--- src/rtl/bitrev_rr_sched.sv ---
// Round-robin arbiter feeding one shared bit-reversal stage.
// One registered result slot, tagged with the id of the requester that won.
module bitrev_rr_sched #(
   parameter int DATA_WIDTH = 32,
   parameter int NUM_REQ    = 4,
   localparam int ID_WIDTH  = (NUM_REQ > 1) ? $clog2(NUM_REQ) : 1
) (
   input  logic                          clk,
   input  logic                          resetn,
   input  logic [NUM_REQ-1:0]            req_valid,
   input  logic [NUM_REQ*DATA_WIDTH-1:0] req_data,
   output logic [NUM_REQ-1:0]            req_ready,
   output logic                          out_valid,
   input  logic                          out_ready,
   output logic [DATA_WIDTH-1:0]         out_data,
   output logic [ID_WIDTH-1:0]           out_id,
   output logic [15:0]                   xfer_cnt
);

   logic [DATA_WIDTH-1:0] words [NUM_REQ];
   logic [DATA_WIDTH-1:0] rev;
   logic [ID_WIDTH-1:0]   last_grant;
   logic [ID_WIDTH-1:0]   gidx;
   logic [ID_WIDTH-1:0]   slot;
   logic [NUM_REQ-1:0]    grant;
   logic                  found;
   logic                  can_accept;
   logic                  accept;

   for (genvar gi = 0; gi < NUM_REQ; gi++) begin : g_unpack
      assign words[gi] = req_data[gi*DATA_WIDTH +: DATA_WIDTH];
   end

   assign can_accept = !out_valid || out_ready;

   // Search starts one past the last winner and wraps, so every
   // waiting requester is served within NUM_REQ accepts.
   always_comb begin
      grant = '0;
      gidx  = '0;
      slot  = '0;
      found = 1'b0;
      if (can_accept && resetn) begin
         for (int k = 1; k <= NUM_REQ; k++) begin
            slot = ID_WIDTH'((int'(last_grant) + k) % NUM_REQ);
            if (!found && req_valid[slot]) begin
               found       = 1'b1;
               grant[slot] = 1'b1;
               gidx        = slot;
            end
         end
      end
   end

   assign req_ready = grant;
   assign accept    = found;

   always_comb begin
      rev = '0;
      for (int i = 0; i < DATA_WIDTH; i++) begin
         rev[i] = words[gidx][DATA_WIDTH-1-i];
      end
   end

   always_ff @(posedge clk or negedge resetn) begin
      if (!resetn) begin
         out_valid  <= 1'b0;
         out_data   <= '0;
         out_id     <= '0;
         xfer_cnt   <= '0;
         last_grant <= ID_WIDTH'(NUM_REQ - 1);
      end else if (accept) begin
         out_valid  <= 1'b1;
         out_data   <= rev;
         out_id     <= gidx;
         last_grant <= gidx;
         xfer_cnt   <= xfer_cnt + 16'd1;
      end else if (out_ready) begin
         // Drained with nothing new: data and id keep their last values.
         out_valid  <= 1'b0;
      end
   end

endmodule

--- config.mk ---
export PLATFORM = ihp-sg13g2
export DESIGN_NAME = bitrev_rr_sched
export DESIGN_NICKNAME = d
export VERILOG_FILES = /design/src/rtl/bitrev_rr_sched.sv
export SDC_FILE = /design/constraint.sdc
export NUM_CORES = 1
export LEC_CHECK = 0
export BUFFER_PORTS_ARGS = -buffer_cell sg13g2_buf_2
export CAP_MARGIN = 20
export CORE_ASPECT_RATIO = 1.5
export CORE_MARGIN = 20
export CORE_UTILIZATION = 54
export CTS_BUF_LIST = sg13g2_buf_4 sg13g2_buf_8 sg13g2_buf_16
export DETAILED_ROUTE_END_ITERATION = 16
export PLACE_DENSITY = 0.89
export SYNTH_ARGS = -nofsm -noshare
export SYNTH_HDL_FRONTEND = slang
export SYNTH_SLANG_ARGS = --single-unit
--- constraint.sdc ---
create_clock -name clk -period 3 [get_ports clk]
set_input_delay 0.3 -clock clk [delete_from_list [all_inputs] [get_ports clk]]
set_output_delay 0.3 -clock clk [all_outputs]
set_load 0.01 [all_outputs]
==> flow_summary_export.csv, run 1 <==
group,metric,value,unit
critical_path,crit_top_cell,"buf_1",
status,status,"finished, final reports clean",
global_routing,grt_usage,11.1,%
power,p_comb_share,29.7,%
cts,root_buffer,"buf_4",
yosys,syn_nets,643,
placed_design,hpwl,16100,um
cts,cts_tree,"done",
route,vias_per_cell,5.80,
timing,tns,0,ns
final_layout,nets,860,
power,power_frac_seq,58.3,%
critical_path,critPathArrivalTime,1.85,ns
yosys,yosysWarnings,1,
power,clkPwrFrac,12.0,%
timing,worst_pin_slew,0.332,ns
route,drt_iter0_drc,265,
run,cap_violations,0,
cts,cts.htree.levels,3,
die,die_w,132,um
yosys,synth_cell_types,27,
cts,cts_buffers,9,
timing,rsz0062_at_grt,"no",
critical_path,cp_top_family,"buffers and inverters",
route,wl_metal2,9810,um
worst_hold_path,hp-class,"input pin to asynchronous set/reset pin",
global_routing,grt_overflow,0,
route,dr.pass1.iters,4,
yosys,synth_top_flop_cell,"dfrbpq_1",
critical_path,cp_max_fo,8,
die,die_h,177,um
timing,max_freq,0.574,GHz
critical_path,critPathBufInv,5,
route,route.metal4.wl,982,um
route,ant_nets,0,
timing,worst_slack,1.26,ns
timing,slew_viol_final,0,
final_layout,final_common_cell,"buf_2",
cts,cts_resized,0,
final_layout,seq_area,2600,um2
critical_path,crit_type,"flop to flop",
route,finalWirelength,18700,um
power,internal_power,1.60,mW
timing,period_needed,1.74,ns
final_layout,diodes,0,
timing,setup_viol,0,
route,vias,4210,
cts,hold_buffers,0,
global_routing,antenna_found_initial,0,
critical_path,required,3.11,ns
power,leakage,263,nW
yosys,avgSynthCellArea,13.4,um2
critical_path,end_kind,"flop",
placed_design,dpl_worst_slack,1.19,ns
cts,clock_path_buffers,2,
die,io_pins,190,
placed_design,dp.cells,714,
timing,hold_viol_final,0,
route,dr_wl_metal3,7880,um
global_routing,grt_max_degree,9,
timing,maxSlewHeadroom,86.7,%
critical_path,timing.critical_path.slowest_cell_delay,0.30,ns
cts,clock_latency,0.23,ns
global_routing,grt_pass1_wl,28700,um
final_layout,multiInputGateArea,3400,um2
yosys,synth-seq-cells,53,
placed_design,io_buffer_count,189,
yosys,ys_seq_area_share,38.2,%
route,post-route-drc-count,0,
die,core_region_area,12100,um2
final_layout,num-fill-cells,592,
die,start_util,56.3,%
final_layout,area_growth,28.0,%
final_layout,drive_gt1_share,28.2,%
yosys,synthesis.area,6790,um2
power,power.ir.vdd_worst,2700,uV
yosys,syn_inst,508,
timing,period_share,58.1,%
route,wire_per_inst,25.8,um
die,rows,35,
cts,cts_setup_buffers,0,
critical_path,critPathSlowestCell,"nand3_1",
timing,skew,0.00641,ns
cts,cts.clk_slew.worst_paths,0.05,ns
timing,drv_fanout,0,
final_layout,most-common-layout-cells,"buf_2 (190), inv_1 (71), a21oi_1 (70), o21ai_1 (65), and3_1 (65)",
power,powerDensity,252,nW/um2
critical_path,cp-start-kind,"flop",
final_layout,final-instance-count-excl-fill,726,
power,switching_power,596,uW
die,die_area,23300,um2
power,swShare,27.1,%
critical_path,crit_path_cell_trace,"inv_1 -> nand3_1 -> buf_1 -> buf_1 -> buf_1 -> buf_1 -> and3_1 -> o21ai_1 -> nand3_1",
die,taps,0,
cts,cts.sinks,53,
placed_design,place.gp.congestion,0.608,
global_routing,grt_pass1_vias,4289,
-- power groups by stage --
| stage | Sequential, mW | Combinational [mW] | Clock, mW |
|---|---|---|---|
| final | 1.28 | 0.652 | 0.263 |
| after CTS | 1.28 | 0.655 | 0.272 |
| after global placement | 1.29 | 0.628 | 0 |
| after global routing | 1.30 | 0.722 | 0.295 |
| after detailed placement | 1.29 | 0.652 | 0 |
| after floorplan | 1.31 | 0.314 | 0 |
-- path summary, 6_finish.rpt --
path	end	start	slack, ns	cells after the start
max	out_data[17]$_DFFE_PN0P_	last_grant[1]$_DFFE_PN1P_	1.26	9
min	last_grant[0]$_DFFE_PN1P_	resetn	0.28	1
max reg2reg	out_data[17]$_DFFE_PN0P_	last_grant[1]$_DFFE_PN1P_	1.26	9
min reg2reg	xfer_cnt[15]$_DFFE_PN0P_	xfer_cnt[15]$_DFFE_PN0P_	0.29	1
max in group asynchronous	out_data[30]$_DFFE_PN0P_	resetn	1.82	5
min in group clk	xfer_cnt[15]$_DFFE_PN0P_	xfer_cnt[15]$_DFFE_PN0P_	0.29	1
-- registers in the layout (all words and copies together), names as in the netlist --
name and flops:
last_grant 2, out_id 2, out_data 32, xfer_cnt 16, out_valid 1
-- worst reg2reg max path, delay by kind of cell, from the launching register on --
| kind | cells | stage delay [ns] |
|---|---|---|
| buffers and inverters | 5 | 0.78 |
| AOI/OAI and AO/OA | 1 | 0.10 |
| and+or+nand+nor | 3 | 0.49 |
| DFF | 1 | 0.24 |
-- metal layers --
metal,track usage (%),vias to the layer above,part of all wire [%]
Metal3,16.1,138,42
Metal4,0.368,5,5.2
Metal1,-,2179,-
Metal5,0,-,0.22
Metal2,30.0,1888,52
-- Yosys cell counts (4+ instances only) --
cell type / n / share of area, %
dfrbpq_1: 53 / 38
and3_1: 65 / 12
nand3_1: 42 / 5.6
a21oi_1: 70 / 9.3
o21ai_1: 65 / 8.7
nand2_1: 47 / 5.0
nor2_1: 4 / 0.43
buf_1: 29 / 3.1
a21o_1: 5 / 0.93
buf_2: 15 / 2.0
inv_1: 68 / 5.4
xnor2_1: 14 / 3.0
and2_1: 6 / 0.80
-- cell type report --
class                   instances  share of cell area (%)
flip-flops and latches         53                    29.8
clock buffers                   9                    1.50
inverters                      68                    4.26
repair buffers                254                    25.2
clock inverters                 3                   0.188
multi-input cells             339                    39.0
-- through the flow --
step | util (%) | power (mW) | instance area [um2] | hold slack [ns]
floorplan | - | 1.62 | 6790 | 0.286
global placement | 70.9 | 1.91 | 8550 | 0.277
detailed placement | 70.9 | 1.95 | 8550 | 0.283
CTS | 72.1 | 2.21 | 8700 | 0.263
global route | 72.1 | 2.31 | 8700 | 0.259
finish | 72.1 | 2.20 | 8700 | 0.281
-- cell families after synthesis --
| family | Yosys count | synth area share [%] |
|---|---|---|
| AOI/OAI and AO/OA | 142 | 19.4 |
| xor gates and xnor gates | 16 | 3.42 |
| buffers and inverters | 116 | 11.8 |
| DFF | 53 | 38.2 |
| and+or+nand+nor | 181 | 27.2 |
Power figures use the tool's default switching activity.
==> run 2: changes to the inputs <==
Settings changed: CORE_UTILIZATION 54 to 50, PLACE_DENSITY 0.89 to 0.83.
Clock period 3 ns to 1.7 ns, I/O delays scaled along.
==> run 2 against run 1 <==
Die area increased by 5.9%. Fmax rose by 27%. Flip-flop and latch count stayed put. Routed wire length fell by 0.35%. Sequential power is 77% higher. Total power increased by 88%. Clock skew is 0.0033 ns lower. Critical path type unchanged. Final cell count increased by 1.9%. Clock power grew to 2.7 times the previous value. Highest routed layer is now Metal4. Largest power group unchanged.
==> flow_summary_export.csv, run 2 (synthesized netlist as in run 1, its figures left out) <==
group,metric,value,unit
critical_path,required,1.75,ns
die,die_w,135,um
critical_path,cp-start-kind,"flop",
cts,cts.sinks,53,
global_routing,grt_usage,10.3,%
final_layout,final_common_cell,"buf_2",
global_routing,grt_max_degree,9,
power,clkPwrFrac,16.9,%
final_layout,design_area,8900,um2
placed_design,post_dp_cell_area,8670,um2
critical_path,critPathArrivalTime,1.42,ns
global_routing,antenna_found_initial,0,
route,vias,4155,
power,switching_power,1.09,mW
global_routing,grt_pass1_wl,27700,um
route,finalWirelength,18600,um
placed_design,dp.cells,728,
die,io_pins,190,
die,core_region_area,13200,um2
cts,cts.htree.levels,3,
final_layout,post-route-util,67.3,%
timing,hold_viol_final,0,
route,vias_per_cell,5.61,
worst_hold_path,hp-class,"input pin to flop",
route,drt_iter0_drc,239,
power,leakage,322,nW
timing,maxSlewHeadroom,89.0,%
cts,cts_tree,"done",
placed_design,hpwl,16000,um
power,powerDensity,464,nW/um2
final_layout,most-common-layout-cells,"buf_2 (193), buf_1 (74), inv_1 (71), a21oi_1 (70)",
timing,worst_pin_slew,0.275,ns
timing,period_needed,1.37,ns
die,taps,0,
status,status,"finished, final reports clean",
die,start_util,51.4,%
power,power.ir.vdd_worst,5150,uV
power,power.total,4.13,mW
power,p_comb_share,28.2,%
route,wire_per_inst,25.2,um
cts,clock_latency,0.18,ns
timing,skew,0.00309,ns
die,die_area,24700,um2
final_layout,area_growth,31.0,%
power,power_frac_seq,54.9,%
cts,cts_setup_buffers,0,
power,internal_power,3.05,mW
final_layout,drive_gt1_share,28.2,%
die,die_h,183,um
critical_path,crit_type,"flop to flop",
cts,root_buffer,"buf_8",
final_layout,num-fill-cells,686,
route,dr.pass1.iters,4,
timing,rsz0062_at_grt,"no",
global_routing,grt_overflow,0,
timing,slew_viol_final,0,
cts,cts.clk_slew.worst_paths,0.03,ns
cts,cts_resized,0,
placed_design,place.gp.congestion,0.602,
global_routing,grt_pass1_vias,4121,
timing,max_freq,0.731,GHz
critical_path,end_kind,"flop",
cts,clock_path_buffers,2,
run,cap_violations,0,
final_layout,final-instance-count-excl-fill,740,
critical_path,cp_max_fo,8,
final_layout,diodes,0,
route,post-route-drc-count,0,
final_layout,largestRegisters,"out_data (32), xfer_cnt (16)",
timing,setup_viol,0,
power,swShare,26.3,%
die,rows,37,
timing,period_share,80.4,%
placed_design,io_buffer_count,189,
final_layout,largest_register_ffs,32,
cts,cts_buffers,9,
timing,drv_fanout,0,
final_layout,largest_register,"out_data",
final_layout,nets,874,
timing,tns,0,ns
cts,hold_buffers,0,
route,ant_nets,0,
[run 2: worst paths after layout]
check	start	cells after the start	slack, ns	endpoint
max	last_grant[1]$_DFFE_PN1P_	8	0.33	out_data[1]$_DFFE_PN0P_
min reg2reg	xfer_cnt[15]$_DFFE_PN0P_	1	0.29	xfer_cnt[15]$_DFFE_PN0P_
max reg2reg	last_grant[1]$_DFFE_PN1P_	8	0.33	out_data[1]$_DFFE_PN0P_
min in group asynchronous	resetn	2	0.43	out_data[14]$_DFFE_PN0P_
min	out_ready	3	0.24	out_valid$_DFFE_PN0P_
max in group asynchronous	resetn	5	0.69	out_data[27]$_DFFE_PN0P_
[run 2: power by group through the flow]
stage | Sequential (mW) | Combinational [mW] | Clock [mW]
floorplan | 2.31 | 0.555 | 0
finish | 2.27 | 1.17 | 0.697
CTS | 2.27 | 1.17 | 0.710
detailed placement | 2.29 | 1.17 | 0
global placement | 2.27 | 1.13 | 0
global route | 2.29 | 1.29 | 0.759
[run 2: final cells by class]
class,instances,area (um2),share of cell area [%]
clock buffer,9,212,2.38
inverter,68,370,4.16
sequential,53,2600,29.2
timing repair buffer,268,2310,26.0
clock inverter,3,16.3,0.183
multi-input combinational,339,3400,38.1
[run 2: per-layer routing]
layer / vias to the layer above / routed length (um) / track usage (%)
Metal5: - / 0 / 0
Metal3: 114 / 7440 / 14.2
Metal1: 2204 / - / -
Metal4: 0 / 959 / 1.32
Metal2: 1837 / 10200 / 27.1
[run 2: critical path: stages, from the launching register on]
cell,delay (ns)
dfrbpq_1,0.24
inv_1,0.15
nand3_1,0.14
buf_8,0.12
buf_1,0.14
buf_1,0.16
and3_1,0.11
o21ai_1,0.09
nand3_1,0.09
[run 2: per-stage QoR]
stage          setup slack, ns  hold slack, ns
6_report                 0.333           0.242
5_1_grt                  0.184           0.237
4_1_cts                  0.346           0.229
3_5_place_dp             0.233           0.282
3_3_place_gp             0.312           0.280
2_1_floorplan            0.486           0.267
==> run 3: changes to the inputs <==
Settings changed: CORE_UTILIZATION 50 to 45, PLACE_DENSITY 0.83 to 0.79.
Clock period 1.7 ns to 1.2 ns, I/O delays scaled along.
==> run 3 against run 2 <==
Register-to-register slack got worse by 0.28 ns. Routed wire length rose by 8.8%. Setup slack got worse by 0.28 ns. Total power rose by 54%. Clock skew rose by 0.00075 ns. Clock power rose by 45%. Critical endpoint is now out_data[28]$_DFFE_PN0P_. Sequential power rose by 40%. Highest routed layer is now Metal5. Largest cell class unchanged.
==> flow_summary_export.csv, run 3 (synthesized netlist as in run 1, its figures left out) <==
group,metric,value,unit
route,vias_per_cell,5.71,
worst_hold_path,min_from,"out_ready",
die,io_pins,190,
final_layout,largestRegisters,"out_data (32), xfer_cnt (16)",
power,leakage,380,nW
timing,max_freq,0.873,GHz
cts,cts_tree,"done",
placed_design,place.gp.congestion,0.595,
die,core_region_area,14700,um2
route,vias,4481,
cts,cts.clk_slew.worst_paths,0.03,ns
timing,setup_viol,0,
timing,skew,0.00384,ns
cts,cts.sinks,53,
global_routing,grt_pass1_vias,4389,
final_layout,seq_area,2600,um2
cts,cts.htree.levels,3,
power,power.total,6.36,mW
timing,holdWs,0.182,ns
final_layout,final-instance-count-excl-fill,785,
route,ant_nets,0,
route,wire_per_inst,25.8,um
final_layout,post-route-util,67.6,%
final_layout,largest_register_ffs,32,
worst_hold_path,min_to,"out_valid$_DFFE_PN0P_",
die,taps,0,
timing,drv_fanout,0,
critical_path,cp-start-kind,"flop",
cts,cts_buffers,9,
timing,maxSlewHeadroom,89.7,%
critical_path,end_kind,"flop",
worst_hold_path,hp-class,"input pin to flop",
power,p_comb_share,34.3,%
final_layout,largest_register,"out_data",
critical_path,timing.rr.start,"last_grant[0]$_DFFE_PN1P_",
die,die_w,140,um
final_layout,diodes,0,
die,rows,39,
timing,period_needed,1.15,ns
critical_path,crit_type,"flop to flop",
final_layout,area_growth,46.5,%
placed_design,hpwl,16800,um
final_layout,most-common-layout-cells,"buf_2 (209), inv_1 (71), a21oi_1 (67), o21ai_1 (65), and3_1 (65)",
die,die_h,191,um
status,status,"finished, final reports clean",
power,switching_power,1.67,mW
route,finalWirelength,20300,um
final_layout,final_common_cell,"buf_2",
critical_path,r2r_slack,0.05,ns
power,swShare,26.2,%
worst_hold_path,holdPathStages,3,
critical_path,critPathBufInv,4,
die,start_util,46.2,%
cts,clock_path_buffers,2,
power,clkPwrFrac,15.8,%
timing,worst_pin_slew,0.258,ns
timing,rsz0062_at_grt,"yes",
critical_path,critPathArrivalTime,1.20,ns
power,powerDensity,639,nW/um2
final_layout,design_area,9960,um2
placed_design,dp.cells,754,
run,cap_violations,0,
critical_path,r2r_cells,9,
global_routing,grt_usage,10.2,%
critical_path,critPathSlowestCell,"dfrbpq_2",
critical_path,crit_path_cell_trace,"nand2_2 -> nand3_1 -> buf_1 -> buf_2 -> buf_8 -> buf_8 -> and3_1 -> o21ai_1 -> nand3_1",
timing,slew_viol_final,0,
placed_design,io_buffer_count,189,
power,power_frac_seq,49.9,%
critical_path,r2r-end,"out_data[28]$_DFFE_PN0P_",
cts,clock_latency,0.18,ns
cts,root_buffer,"buf_8",
final_layout,nets,919,
critical_path,required,1.25,ns
timing,tns,0,ns
global_routing,grt_pass1_wl,30200,um
placed_design,dpl_worst_slack,-0.0915,ns
critical_path,cp_max_fo,7,
critical_path,timing.critical_path.slowest_cell_delay,0.20,ns
final_layout,num-fill-cells,741,
global_routing,grt_overflow,0,
route,drt_iter0_drc,280,
route,dr.pass1.iters,4,
die,die_area,26700,um2
power,power.ir.vdd_worst,8540,uV
global_routing,antenna_found_initial,0,
timing,hold_viol_final,0,
timing,worst_slack,0.0546,ns
timing,period_share,95.5,%
final_layout,drive_gt1_share,35.2,%
placed_design,post_dp_cell_area,9400,um2
global_routing,grt_max_degree,9,
critical_path,cp_top_family,"simple AND/OR/NAND/NOR gates",
final_layout,multiInputGateArea,3420,um2
power,internal_power,4.69,mW
route,post-route-drc-count,0,
run 3: cell types whose count changed in the layout (fill, tap and decap cells not counted), moves of 7 or more:
cell and change:
buf_8 +33, buf_2 +16, buf_1 -13, buf_4 +7
run 3: worst max path at each step:
stage                              startpoint                        to  slack (ns)  cells past startpoint
global route        last_grant[0]$_DFFE_PN1P_  out_data[24]$_DFFE_PN0P_       -0.06                      9
detailed placement               req_valid[1]  out_data[11]$_DFFE_PN0P_       -0.09                      9
CTS                     out_valid$_DFFE_PN0P_  out_data[11]$_DFFE_PN0P_      0.0003                      7
finish              last_grant[0]$_DFFE_PN1P_  out_data[28]$_DFFE_PN0P_        0.05                      9
floorplan             xfer_cnt[0]$_DFFE_PN0P_  xfer_cnt[15]$_DFFE_PN0P_        0.01                      5
global placement                 req_valid[1]   out_data[8]$_DFFE_PN0P_       -0.02                      9
run 3: power groups by stage:
stage | registers (mW) | clock network, mW | logic [mW]
after floorplan | 3.27 | 0 | 0.786
after global placement | 3.18 | 0 | 1.99
after detailed placement | 3.19 | 0 | 2.04
after CTS | 3.17 | 1.03 | 2.08
after global routing | 3.21 | 1.09 | 2.38
final | 3.17 | 1.01 | 2.18
run 3: timing repair:
| action | 4_1_cts | 5_1_grt |
|---|---|---|
| cloned | 0 | 0 |
| setup buffers | 3 | 18 |
| hold buffers | 0 | 0 |
| pin swaps | 5 | 52 |
| endpoints found under the setup margin | 14 | 40 |
| gates resized for setup | 5 | 25 |
run 3: final cells by class:
cell class / instances / share of cell area [%]
inverter: 68 / 3.72
clock buffer: 9 / 2.13
sequential: 53 / 26.1
multi-input combinational: 339 / 34.4
clock inverter: 3 / 0.164
timing repair buffer: 313 / 33.5
run 3: layer usage:
metal | GRT usage, % | wire [um] | up-vias | part of all wire [%]
Metal3 | 14.4 | 8180 | 153 | 40
Metal1 | - | - | 2297 | -
Metal4 | 0.209 | 865 | 2 | 4.3
Metal5 | 0 | 32 | - | 0.16
Metal2 | 27.7 | 11200 | 2029 | 55
run 3: worst reg2reg max path, stage by stage (launching register included):
cell and delay (ns):
dfrbpq_2 0.20, nand2_2 0.05, nand3_1 0.15, buf_1 0.10
buf_2 0.09, buf_8 0.09, buf_8 0.08, and3_1 0.08
o21ai_1 0.09, nand3_1 0.09
